## src/rtl/prf_free_list.sv

```systemverilog
// prf_free_list: circular free list of physical register numbers with speculative and retired heads
module prf_free_list #(
  parameter int PRF_DEPTH     = 64,
  parameter int ARF_DEPTH     = 32,
  parameter int MACHINE_WIDTH = 4,
  parameter int PRF_WIDTH     = $clog2(PRF_DEPTH),
  parameter int FL_DEPTH      = PRF_DEPTH - ARF_DEPTH
) (
  input  logic                     clk,
  input  logic                     rst_n,
  input  logic                     pipe_flush,
  output logic [PRF_WIDTH-1:0]     free_prn [MACHINE_WIDTH],
  output logic [MACHINE_WIDTH-1:0] free_prn_valid,
  input  logic [MACHINE_WIDTH-1:0] free_prn_ready,
  input  logic [PRF_WIDTH-1:0]     release_prn [MACHINE_WIDTH],
  input  logic [MACHINE_WIDTH-1:0] release_valid,
  input  logic [MACHINE_WIDTH-1:0] commit_alloc_valid,
  output logic [PRF_WIDTH:0]       num_free,
  output logic                     overflow_err
);
  localparam int IW = $clog2(FL_DEPTH);
  localparam int PW = IW + 1;
  localparam int CW = $clog2(MACHINE_WIDTH + 1);
  logic [PRF_WIDTH-1:0]     mem [FL_DEPTH];
  logic [PW-1:0]            head, arch_head, tail, count, head_n, arch_head_n, tail_n;
  logic [CW-1:0]            alloc_cnt, rel_cnt, commit_cnt;
  logic [CW-1:0]            rel_off [MACHINE_WIDTH];
  logic [MACHINE_WIDTH-1:0] acc;
  logic [PW:0]              after;
  logic                     started, run, prefix_err, drop, arch_err;
  assign count    = tail - head;
  assign num_free = (PRF_WIDTH+1)'(count);
  // offers come straight from registered state; nothing offered before the first edge or during flush
  always_comb begin
    for (int i = 0; i < MACHINE_WIDTH; i++) begin
      free_prn[i]       = mem[IW'(head + PW'(i))];
      free_prn_valid[i] = started && (count > PW'(i)) && !pipe_flush;
    end
  end
  // lane counts, release compaction offsets, next pointers and error detection
  always_comb begin
    acc        = free_prn_valid & free_prn_ready;
    alloc_cnt  = '0;
    rel_cnt    = '0;
    commit_cnt = '0;
    run        = 1'b1;
    prefix_err = 1'b0;
    for (int i = 0; i < MACHINE_WIDTH; i++) begin
      run        = run & acc[i];
      prefix_err = prefix_err | (acc[i] & !run);
      alloc_cnt  = alloc_cnt + CW'(run);
      rel_off[i] = rel_cnt;
      rel_cnt    = rel_cnt + CW'(release_valid[i]);
      commit_cnt = commit_cnt + CW'(commit_alloc_valid[i]);
    end
    after       = {1'b0, count} - (PW+1)'(alloc_cnt) + (PW+1)'(rel_cnt);
    drop        = after > (PW+1)'(FL_DEPTH);
    arch_head_n = arch_head + PW'(commit_cnt);
    head_n      = pipe_flush ? arch_head_n : head + PW'(alloc_cnt);
    tail_n      = drop ? tail : tail + PW'(rel_cnt);
    arch_err    = (tail_n - arch_head_n) > PW'(FL_DEPTH);
  end
  // pointer, storage and sticky-error update; reset refills the list with the unmapped PRNs
  always_ff @(posedge clk or negedge rst_n) begin
    if (!rst_n) begin
      for (int k = 0; k < FL_DEPTH; k++) mem[k] <= PRF_WIDTH'(ARF_DEPTH + k);
      head         <= '0;
      arch_head    <= '0;
      tail         <= PW'(FL_DEPTH);
      started      <= 1'b0;
      overflow_err <= 1'b0;
    end else begin
      for (int i = 0; i < MACHINE_WIDTH; i++)
        if (release_valid[i] && !drop) mem[IW'(tail + PW'(rel_off[i]))] <= release_prn[i];
      head         <= head_n;
      arch_head    <= arch_head_n;
      tail         <= tail_n;
      started      <= 1'b1;
      overflow_err <= overflow_err | prefix_err | drop | arch_err;
    end
  end
endmodule

```

## config.mk

```make
export PLATFORM = ihp-sg13g2
export DESIGN_NAME = prf_free_list
export DESIGN_NICKNAME = d
export VERILOG_FILES = /design/src/rtl/prf_free_list.sv
export SDC_FILE = /design/constraint.sdc
export NUM_CORES = 1
export LEC_CHECK = 0
export ABC_AREA = 1
export BUFFER_PORTS_ARGS = -buffer_cell sg13g2_buf_2
export CAP_MARGIN = 40
export CORE_MARGIN = 20
export CORE_UTILIZATION = 50
export DETAILED_ROUTE_END_ITERATION = 10
export MAX_ROUTING_LAYER = Metal4
export PLACE_DENSITY = 0.67
export SYNTH_ARGS = -nofsm -noshare
export SYNTH_HDL_FRONTEND = slang
export SYNTH_SLANG_ARGS = --single-unit
```

## constraint.sdc

```tcl
create_clock -name clk -period 5.45 [get_ports clk]
set_input_delay 0 -clock clk [delete_from_list [all_inputs] [get_ports clk]]
set_output_delay 0 -clock clk [all_outputs]
set_load 0.02 [all_outputs]
```

; Yosys cells after proc, flatten, opt, wreduce, memory -nomap -nowiden
; Index checks and enable logic that the tools add are counted.
; W data, S select, Z words.
[classes]
add_sub_neg = 22
order_cmp = 18
mux = 30
bitwise = 20
n_reduce_logical = 21
[op_table]
columns = op, n
row1 = $bwmux W192, 4
row2 = $mux W192, 4
row3 = $bmux W6 S5, 4
row4 = $demux W6 S5, 4
row5 = $mux W6, 14
row6 = $ge A6 B6 Y1 const B, 8
row7 = $not A5 Y6, 8
row8 = $lt A6 B1 Y1 const B, 4
row9 = $add A6 B3 Y6, 3
row10 = $logic_and A1 B1 Y1, 16
row11 = $gt A6 B1 Y1 const B, 2
row12 = $gt A6 B2 Y1 const B, 2
row13 = $sub A6 B6 Y6, 2
row14 = $add A5 B2 Y5 const B, 2
row15 = $add A2 B1 Y3, 3
row16 = $add A3 B1 Y3, 3
row17 = $add A7 B3 Y7, 1
row18 = $gt A7 B6 Y1 const B, 1
row19 = $sub A6 B3 Y7, 1
row20 = $add A1 B1 Y2, 3
row21 = $and A1 B1 Y1, 6
row22 = $gt A6 B6 Y1 const B, 1
row23 = $add A5 B1 Y5, 1
row24 = $add A5 B1 Y5 const B, 1
row25 = other kinds (5), 13
[totals]
regBits = 212
inputBits = 39
out_inout_bits = 36

; Logic depth before layout (Yosys ltp)
; Gate-level depths: netlist of run 1.
[depth]
depth_word = 21
ltp_mapped = 41

; Worst setup path before layout of run 1
; OpenSTA, ideal clock, no wires.
[synth_timing]
path_type = flip-flop to flip-flop
startpoint = register tail[1]
endpoint = register mem[57] (netlist name)
arrival_time_ns = 2.618
required_ns = 5.321
path_slack_ns = 2.702
stages_incl_launch_ff = 34
path_buffers = 6
cell_sequence = dfrbpq_1 > buf_16 > inv_16 > nand2_2 > a21oi_2 > nand2_2 > nand2_1 > xor2_1 > nand3_1 > nor2b_2 > nand3_1 > nand2_1 > nand2_1 > and2_1 > nand2_2 > nand2_2 > nand2_1 > a21oi_1 > nand2_2 > nor2_1 > a21oi_2 > nand2_2 > buf_8 > buf_8 > nand3_1 > buf_4 > nor2_2 > inv_2 > nor2_1 > buf_2 > nor4_1 > buf_4 > a21oi_1 > a22oi_1
[synth_via]
elab_chain_cells = 21
[synth_lines]
columns = item, line
row1 = from (decl), 25  ; logic [PW-1:0] head, arch_head, tail, count, head_n, arch_head_n, tail_n;
row2 = from (signal assigned), 69  ; tail <= PW'(FL_DEPTH);
row3 = from (signal assigned), 77  ; tail <= tail_n;
row4 = $sub A6 B6 Y6 (*), 31  ; assign count = tail - head;
row5 = $gt A6 B1 Y1 (*), 37  ; free_prn_valid[i] = started && (count > PW'(i)) && !pipe_flush;
row6 = $logic_and A1 B1 Y1 (*) (2 in a row), 37
row7 = named net free_prn_valid[0], 13  ; output logic [MACHINE_WIDTH-1:0] free_prn_valid,
row8 = $and A4 B4 Y4 (*), 42  ; acc = free_prn_valid & free_prn_ready;
row9 = $and A1 B1 Y1, 49  ; run = run & acc[i];
row10 = $add A1 B1 Y2 or $and A1 B1 Y1 (tied branches), "51, 49"
row11 = $add A2 B1 Y3 or $and A1 B1 Y1 (tied branches), "51, 49"
row12 = (+5 left out), --
row13 = $logic_and A1 B1 Y1, 74  ; if (release_valid[i] && !drop) mem[IW'(tail + PW'(rel_off[i]))] <= release_prn[i];
row14 = $mux W192, 74
row15 = $bwmux W192, 74
row16 = $mux W192, 74
row17 = $bwmux W192, 74
row18 = $mux W192, 74
row19 = $bwmux W192, 74
row20 = $mux W192 (*), 74
row21 = "to (signal, indexed assignment)", 74
row22 = to (decl), 24  ; logic [PRF_WIDTH-1:0] mem [FL_DEPTH];
; Mark *: on every way through the listed nets, which the timed path passes. The rest lies on a longest branch.

; Worst setup path after layout of run 1
[layout_timing]
startpoint = register tail[1]
endpoint = register mem[137] (netlist name)
[layout_via]
elab_chain_cells = 21
[layout_lines]
columns = item, line
row1 = $sub A6 B6 Y6, 31
row2 = $gt A6 B1 Y1, 37
row3 = $logic_and A1 B1 Y1 (2 in a row), 37
row4 = $and A4 B4 Y4, 42
row5 = $and A1 B1 Y1, 49
row6 = $add A1 B1 Y2 or $and A1 B1 Y1 (tied branches), "51, 49"
row7 = $add A2 B1 Y3 or $and A1 B1 Y1 (tied branches), "51, 49"
row8 = $add A3 B1 Y3, 51  ; alloc_cnt = alloc_cnt + CW'(run);
row9 = (+4 left out), --
row10 = $logic_and A1 B1 Y1, 74
row11 = $mux W192, 74
row12 = $bwmux W192, 74
row13 = $mux W192, 74
row14 = $bwmux W192, 74
row15 = $mux W192, 74
row16 = $bwmux W192, 74
row17 = $mux W192 (*), 74
; Mark *: on every way between the ends. The rest lies on a longest branch, timed or not.

==> results of run 1 <==
-- cells in the final DEF (no fill, tap or decap), types with 28 or more instances in the layout --
master	count
a21oi_1	296
a221oi_1	129
a22oi_1	109
and2_1	28
buf_1	280
buf_16	28
buf_2	73
dfrbpq_1	212
inv_1	364
inv_2	50
nand2_1	510
nand2_2	53
nand2b_1	38
nand3_1	166
nand4_1	38
nor2_1	255
nor2_2	57
o21ai_1	480
xnor2_1	38
-- cells in the mapped netlist --
cell | n | area share, %
a21o_1 | 4 | 0.14
a21oi_1 | 296 | 7.3
a21oi_2 | 3 | 0.12
a221oi_1 | 129 | 5.1
a22oi_1 | 109 | 3.2
and2_1 | 28 | 0.69
and3_2 | 1 | 0.034
buf_1 | 194 | 3.8
buf_16 | 2 | 0.25
buf_2 | 39 | 0.96
buf_4 | 30 | 1.2
buf_8 | 11 | 0.70
dfrbpq_1 | 212 | 28
inv_1 | 364 | 5.4
inv_16 | 2 | 0.19
inv_2 | 50 | 0.99
inv_4 | 20 | 0.59
inv_8 | 1 | 0.049
nand2_1 | 510 | 10
nand2_2 | 53 | 1.6
nand2b_1 | 38 | 0.94
nand2b_2 | 1 | 0.039
nand3_1 | 166 | 4.1
nand3b_1 | 8 | 0.28
nand4_1 | 38 | 1.1
nor2_1 | 255 | 5.0
nor2_2 | 57 | 1.7
nor2b_1 | 13 | 0.32
nor2b_2 | 2 | 0.069
nor3_1 | 27 | 0.67
nor3_2 | 6 | 0.27
nor4_1 | 4 | 0.12
nor4_2 | 20 | 1.2
o21ai_1 | 480 | 12
or2_1 | 2 | 0.049
tiehi | 1 | 0.020
tielo | 1 | 0.020
xnor2_1 | 38 | 1.5
xor2_1 | 8 | 0.32
-- area by class of cell --
class                      count  area, um^2  area share, %
tie                            2        14.5         0.0375
clock inverter                 1        10.9         0.0281
timing repair buffer         371        2990           7.73
clock buffer                  33        1390           3.59
sequential                   212       10400           26.9
inverter                     437        2650           6.85
multi-input combinational   2296       21200           54.9
-- kinds of logic (layout without fill, tap and decap cells) --
kind of cell	Yosys count	count (layout)	synth area share, %
buffers and inverters	713	842	14.1
DFF	212	212	28.2
xor gates and xnor gates	46	46	1.81
AOI/OAI and AO/OA	1021	1021	27.7
other	2	2	0.0394
and+or+nand+nor	1229	1229	28.2
-- flip-flops by register name, summed over array words and instances (netlist names) --
name and count:
tail 6, started 1, overflow_err 1, head 6, arch_head 6, mem 192
-- worst paths after layout --
kind	start	end	slack, ps
worst max-delay path	tail[1]	mem[137]	1160
worst min-delay path	release_prn[1]	mem[127]	20
worst max register to register	tail[1]	mem[137]	1160
worst min register to register	mem[11]	mem[11]	310
max in group asynchronous	rst_n	mem[69]	3440
min in group asynchronous	rst_n	mem[140]	280
-- through the flow --
step	worst slack (ps)	total power, mW	cells	hold slack (ps)	utilization (%)
floorplan	2700	8.06	3223	97.0	-
global placement	1780	10.3	3300	214	50.8
detailed placement	1600	10.4	3300	217	50.8
CTS	1290	11.7	3352	1.04	53.1
global route	845	12.6	3352	22.6	53.1
finish	1160	12.0	3352	21.5	53.1
-- per-layer routing --
layer | vias up | routed length [um] | track usage, %
Metal5 | - | 0 | -
Metal4 | 0 | 17500 | 2.41
Metal3 | 2214 | 62700 | 28.9
Metal2 | 11700 | 47600 | 35.7
Metal1 | 11200 | - | -
-- tightest hold or removal path, stage by stage --
cell and delay [ps]:
buf_2 130, nand2_1 80, nand3_1 60, o21ai_1 40
-- where the power goes --
group | internal, mW | switching [mW] | total, mW
combinational | 2.10 | 5.11 | 7.21
sequential | 3.08 | 0.386 | 3.47
clock | 0.811 | 0.490 | 1.30
total | 6.00 | 5.99 | 12.0
-- timing repair --
action                    in CTS  in global routing
setup buffers                  0                  0
hold endpoints to repair      27                  0
gates resized for setup        0                  0
hold buffers                  18                  0
==> flow_summary.json, run 1 <==
{
  "routed_wl_um": 128000,
  "post-route-cell-area_um2": 38700,
  "drt.antenna.violating_nets": 0,
  "tightest_slew_ps": 819,
  "viasPerCell": 7.51,
  "nets": 3391,
  "dieHeight_um": 311,
  "cp_max_fo": 8,
  "gr-usage-all-layers_pct": 22.9,
  "cts_num_sinks": 212,
  "final_max_slew_viol_count": 0,
  "yosysSeqAreaShare_pct": 28.2,
  "holdPathStages": 4,
  "area_growth_pct": 4.99,
  "relSlewSlack_pct": 67.3,
  "antenna_cells": 0,
  "fmax_mhz": 233,
  "finalWeightedCongestion": 0.860,
  "synth_warnings": 1,
  "clk_latency_ps": 320,
  "path_buf_inv": 6,
  "critPathLaunchType": "register",
  "synthesis.nets": 3262,
  "ctsHtreeMaxLevel": 2,
  "via_count": 25200,
  "rr_worst_depth": 27,
  "dieArea_um2": 97000,
  "drive_above_1_share_pct": 9.64,
  "drc": 0,
  "post_dp_cell_area_um2": 37000,
  "taps": 0,
  "tritoncts": "done",
  "slowest_delay_ps": 460,
  "wl_per_cell_um": 38.1,
  "worstPathArrival_ps": 4500,
  "end_kind": "register",
  "drv_fanout": 0,
  "maxCapViolations": 0,
  "pin_count": 75,
  "clk_pin_slew_ps": 30,
  "hold_viol": 0,
  "worst_clock_skew_ps": 15.5,
  "portBuffers": 73,
  "ys_ff_latch": 212,
  "synthCells": 3223,
  "die_w_um": 311,
  "critical_path_class": "reg2reg",
  "p_leak_nw": 2270,
  "post-route-period-util_pct": 78.8,
  "start_util_pct": 50.6,
  "n_fill_cell": 4498,
  "rsz0062_at_grt": "no",
  "antenna_found_initial": 0,
  "grt_pass1_vias": 23100,
  "powerDensity_nw_per_um2": 310,
  "cts_root_buffer": "buf_8",
  "cp.depth": 27,
  "drt_iter0_markers": 3191,
  "fin_tns_setup_ps": 0,
  "globalRouteOverflowTotal": 0,
  "setup_viol": 0,
  "period_needed_ps": 4290,
  "cts_buffer_depth": 3,
  "core_um2": 72800,
  "dpl.hpwl_um": 105000,
  "rows": 71,
  "critical-path-slowest-cell": "nand3_1",
  "synth_area_um2": 36800,
  "cp_top_family": "simple AND/OR/NAND/NOR gates",
  "synth.avg_cell_area_um2": 11.4,
  "grt_pass1_wl_um": 182000,
  "grt_max_degree": 9,
  "worstPathRequired_ps": 5660,
  "cp_common_cell": "nand2_2",
  "hp-class": "in2reg",
  "status": "completed",
  "ir_worst_vdd_uv": 16200,
  "synth.distinct_cells": 39,
  "dr.pass1.iters": 6,
  "cts_buffers": 32
}
No activity file was read; power rests on OpenSTA's default activity.
==> run 2, diff against run 1 <==
- PLACE_DENSITY: 0.67 -> 0.7
- clock period: 5.45 -> 3.6 ns (I/O delays scaled with it)
==> flow_summary.json, run 2 (synthesis gave the netlist of run 1 again) <==
{
  "p_total_mw": 18.1,
  "fmax_mhz": 289,
  "maxCapViolations": 0,
  "worst_clock_skew_ps": 19.9,
  "antenna_found_initial": 0,
  "p_leak_nw": 2260,
  "drc": 0,
  "status": "completed",
  "cts_num_sinks": 212,
  "dpl.hpwl_um": 103000,
  "critical-path-slowest-cell": "nor2_1",
  "cts_root_buffer": "buf_8",
  "hp-class": "in2reg",
  "rows": 71,
  "cts_buffers": 32,
  "routed-wl-metal3_um": 60800,
  "nets": 3427,
  "wl_metal2_um": 47500,
  "ir_worst_vdd_uv": 20300,
  "grt_max_degree": 9,
  "cts_buffer_depth": 3,
  "layout_commonest_cell": "nand2_1",
  "gr-usage-all-layers_pct": 22.1,
  "cp_max_fo": 7,
  "hold_viol": 0,
  "top_register": "mem",
  "grt_pass1_vias": 23300,
  "core_um2": 72800,
  "fin_tns_setup_ps": 0,
  "dieArea_um2": 97000,
  "die_w_um": 311,
  "layout_common_cells": "510 x nand2_1, 480 x o21ai_1, 362 x inv_1, 308 x buf_1, 296 x a21oi_1",
  "drv_fanout": 0,
  "routed-wl-metal4_um": 15400,
  "post-route-period-util_pct": 96.1,
  "finalWeightedCongestion": 0.795,
  "setup_viol": 0,
  "cp_common_cell": "nand2_2",
  "tightest_slew_ps": 536,
  "wl_per_cell_um": 36.5,
  "antenna_cells": 0,
  "viasPerCell": 7.46,
  "area_growth_pct": 5.91,
  "drt_iter0_markers": 2614,
  "critPathLaunchType": "register",
  "drt.antenna.violating_nets": 0,
  "pin_count": 75,
  "rsz0062_at_grt": "yes",
  "routed_wl_um": 124000,
  "tritoncts": "done",
  "relSlewSlack_pct": 78.6,
  "taps": 0,
  "clk_latency_ps": 330,
  "register_area_um2": 10400,
  "drive_above_1_share_pct": 10.4,
  "powerDensity_nw_per_um2": 464,
  "worstPathArrival_ps": 3660,
  "final_max_slew_viol_count": 0,
  "globalRouteOverflowTotal": 0,
  "multiInputGateArea_um2": 21300,
  "portBuffers": 73,
  "largest_register_ffs": 192,
  "critical_path_class": "reg2reg",
  "start_util_pct": 50.6,
  "period_needed_ps": 3460,
  "dieHeight_um": 311,
  "clk_pin_slew_ps": 30,
  "end_kind": "register",
  "n_fill_cell": 4482,
  "dr.pass1.iters": 5,
  "slowest_delay_ps": 300,
  "via_count": 25300,
  "ctsHtreeMaxLevel": 2,
  "worstPathRequired_ps": 3800,
  "grt_pass1_wl_um": 178000
}
-- run 2: changes by cell type in the layout (fill, tap and decap cells not counted), moves of 4 or more --
cell	before	now
dfrbpq_1	212	208
buf_2	73	80
dlygate4sd3_1	18	14
buf_1	280	308
nor2_2	57	65
buf_4	0	5
dfrbpq_2	0	4
nor2_1	255	247
-- run 2: layer usage --
metal	track usage (%)	part of all wire, %	vias up
Metal5	-	0	-
Metal4	1.52	12	0
Metal3	28.0	49	2169
Metal2	35.1	38	11800
Metal1	-	-	11300
-- run 2: final timing paths --
check,startpoint,to,slack (ps),depth (start not counted)
setup / recovery,tail[0],mem[92],140,30
hold / removal,release_prn[7],mem[127],40,4
setup reg to reg,tail[0],mem[92],140,30
hold reg to reg,mem[4],mem[4],310,2
max in group asynchronous,rst_n,mem[86],2080,7
min in group asynchronous,rst_n,head[3],310,2
-- run 2: stage by stage --
stage          instance area, um^2  hold slack (ps)  setup WS, ps  util (%)  std cells
3_3_place_gp                 37100              218           295      51.0       3321
4_1_cts                      38800             7.62           121      53.3       3369
6_report                     39000             39.5           139      53.6       3388
2_1_floorplan                36800             97.0           852         -       3223
5_1_grt                      39000             30.0         -65.5      53.6       3388
3_5_place_dp                 37100              210           167      51.0       3321
-- run 2: power by group --
part / switching [mW] / total [mW] / internal (mW)
Clock: 0.736 / 1.97 / 1.23
Sequential: 0.554 / 5.23 / 4.67
Combinational: 7.64 / 10.9 / 3.25
-- run 2: layout make-up --
| class | instances | share of cell area (%) |
|---|---|---|
| multi-input cells | 2296 | 54.6 |
| flip-flops and latches | 212 | 26.6 |
| repair buffers | 407 | 8.36 |
| inverters | 437 | 6.80 |
| clock buffers | 33 | 3.56 |
| tie cells | 2 | 0.0372 |
| clock inverters | 1 | 0.0279 |
-- run 2: worst max-delay path: cells and delay by family (launching register included) --
family	cells	cell delay, ps
AOI/OAI and AO/OA	2	180
xor gates and xnor gates	1	180
buffers and inverters	4	490
DFF	1	240
and+or+nand+nor	23	2240
-- run 2: repair_timing --
item	in CTS	in global routing
endpoints found under the setup margin	0	150
hold endpoints to repair	21	0
setup buffers	0	19
hold buffers	14	0
gates resized for setup	0	20
==> run 3, diff against run 2 <==
--- a/config.mk
+++ b/config.mk
@@ -10,8 +10,8 @@
 export CAP_MARGIN = 40
 export CORE_MARGIN = 20
-export CORE_UTILIZATION = 50
+export CORE_UTILIZATION = 57
 export DETAILED_ROUTE_END_ITERATION = 10
 export MAX_ROUTING_LAYER = Metal4
-export PLACE_DENSITY = 0.7
+export PLACE_DENSITY = 0.78
 export SYNTH_ARGS = -nofsm -noshare
 export SYNTH_HDL_FRONTEND = slang
==> constraint.sdc (replaced) <==
create_clock -name clk -period 3.6 [get_ports clk]
set_input_delay 0 -clock clk [delete_from_list [all_inputs] [get_ports clk]]
set_output_delay 0 -clock clk [all_outputs]
set_load 0.1 [all_outputs]
==> flow_summary.json, run 3 (synthesis gave the netlist of run 1 again) <==
{
  "taps": 0,
  "die_w_um": 294,
  "core_um2": 63300,
  "cts_root_buffer": "buf_8",
  "nets": 3427,
  "ir_worst_vdd_uv": 16000,
  "worstPathArrival_ps": 3580,
  "start_util_pct": 58.2,
  "final_util_pct": 61.8,
  "p_seq_share_pct": 26.0,
  "routed_wl_um": 124000,
  "grt_max_degree": 9,
  "post_dp_cell_area_um2": 37400,
  "powerDensity_nw_per_um2": 511,
  "layout_common_cells": "510 x nand2_1, 480 x o21ai_1, 364 x inv_1, 316 x buf_1, 296 x a21oi_1",
  "finalWeightedCongestion": 0.806,
  "hold_viol": 0,
  "gr-usage-all-layers_pct": 25.1,
  "cts_buffers": 32,
  "largest_register_ffs": 192,
  "final_max_slew_viol_count": 0,
  "slowest_delay_ps": 370,
  "clk_latency_ps": 320,
  "p_leak_nw": 1690,
  "cp_common_cell": "nand2_2",
  "fmax_mhz": 294,
  "r2r_slack_ps": 200,
  "critPathLaunchType": "register",
  "dr.pass1.iters": 6,
  "drv_fanout": 0,
  "r2r_end": "mem[173]",
  "antenna_found_initial": 0,
  "grt_pass1_wl_um": 178000,
  "holdPathStages": 4,
  "critPathLaunch": "tail[1]",
  "pin_count": 75,
  "status": "completed",
  "critical_path_class": "reg2reg",
  "period_needed_ps": 3400,
  "p_total_mw": 20.0,
  "clk_pin_slew_ps": 30,
  "drt_iter0_markers": 3319,
  "dieHeight_um": 294,
  "clkPwrFrac_pct": 9.8,
  "ctsHtreeMaxLevel": 2,
  "viasPerCell": 7.53,
  "drc": 0,
  "worst_clock_skew_ps": 10.9,
  "rows": 66,
  "end_kind": "register",
  "layout_commonest_cell": "nand2_1",
  "power_frac_comb_pct": 64.2,
  "wl_metal2_um": 45400,
  "dpl.hpwl_um": 103000,
  "p_int_mw": 9.46,
  "switching_share_pct": 52.6,
  "relSlewSlack_pct": 74.9,
  "wl_per_cell_um": 36.5,
  "n_fill_cell": 3585,
  "setup_viol": 0,
  "maxCapViolations": 0,
  "portBuffers": 73,
  "cp_max_fo": 7,
  "cts_num_sinks": 212,
  "grt_pass1_vias": 23300,
  "power.switching_mw": 10.5,
  "fin_tns_setup_ps": 0,
  "drive_above_1_share_pct": 10.1,
  "routed-wl-metal3_um": 60400,
  "rr_worst_depth": 30,
  "dieArea_um2": 86600,
  "top_register": "mem",
  "cts_buffer_depth": 3,
  "critical-path-slowest-cell": "nand4_1",
  "drt.antenna.violating_nets": 0,
  "crit_path_end": "mem[173]",
  "hp-class": "in2reg",
  "rsz0062_at_grt": "no",
  "routed-wl-metal4_um": 17800,
  "worstPathRequired_ps": 3780,
  "antenna_cells": 0,
  "globalRouteOverflowTotal": 0,
  "post-route-period-util_pct": 94.5,
  "post-route-cell-area_um2": 39100,
  "tritoncts": "done",
  "r2r-start": "tail[1]",
  "via_count": 25500,
  "tightest_slew_ps": 629,
  "area_growth_pct": 6.23
}
run 3: cell types whose count changed in the layout (fill, tap and decap cells not counted), moves of 2 or more:
cell | before | now
buf_4 | 5 | 3
inv_2 | 52 | 50
buf_16 | 28 | 32
dfrbpq_2 | 4 | 2
dfrbpq_1 | 208 | 210
inv_1 | 362 | 364
buf_2 | 80 | 70
buf_1 | 308 | 316
run 3: worst min path at each step:
| stage | to | startpoint |
|---|---|---|
| finish | mem[96] | release_prn[18] |
| global route | mem[96] | release_prn[18] |
| detailed placement | arch_head[0] | commit_alloc_valid[2] |
| CTS | mem[96] | release_prn[18] |
| floorplan | arch_head[0] | rst_n |
| global placement | arch_head[0] | commit_alloc_valid[2] |
run 3: critical path: cells and delay by family (launching register included):
family	cells	cell delay, ps
compound gates	4	380
xor+xnor	1	180
buf+inv	4	260
flops	1	270
simple gates	21	2170
run 3: per-layer routing:
layer   track usage (%)  vias to the layer above  share of wire (%)
Metal1                -                    11300                  -
Metal2             39.3                    11700                 37
Metal3             31.8                     2489                 49
Metal4             2.38                        0                 14
Metal5                -                        -                  0
run 3: final cells by class:
type                            instances  area (um^2)  area share, %
Multi-Input combinational cell       2296        21300           54.4
Sequential cell                       212        10400           26.5
Timing Repair Buffer                  407         3390           8.66
Inverter                              437         2650           6.77
Clock buffer                           33         1390           3.55
Tie cell                                2         14.5         0.0371
Clock inverter                          1         10.9         0.0278
run 3: power groups by stage:
stage / Clock [mW] / Sequential, mW / Combinational, mW
after floorplan: 0 / 4.95 / 8.85
after global placement: 0 / 5.15 / 12.1
after detailed placement: 0 / 5.18 / 12.3
after CTS: 1.93 / 5.16 / 12.4
after global routing: 2.01 / 5.24 / 13.7
final: 1.97 / 5.19 / 12.8
run 3: timing repair:
item | in CTS | in global routing
endpoints found under the hold margin | 26 | 0
setup buffers | 0 | 9
hold buffers | 13 | 0
setup endpoints to repair | 0 | 121
resized for setup | 0 | 15
run 3: metrics by stage:
step / hold WS (ps) / instances / worst slack [ps]
floorplan: 97.0 / 3223 / 436
global placement: 207 / 3332 / 294
detailed placement: 212 / 3332 / 94.9
CTS: 1.98 / 3379 / 78.0
global route: 31.0 / 3388 / 2.26
finish: 30.2 / 3388 / 198
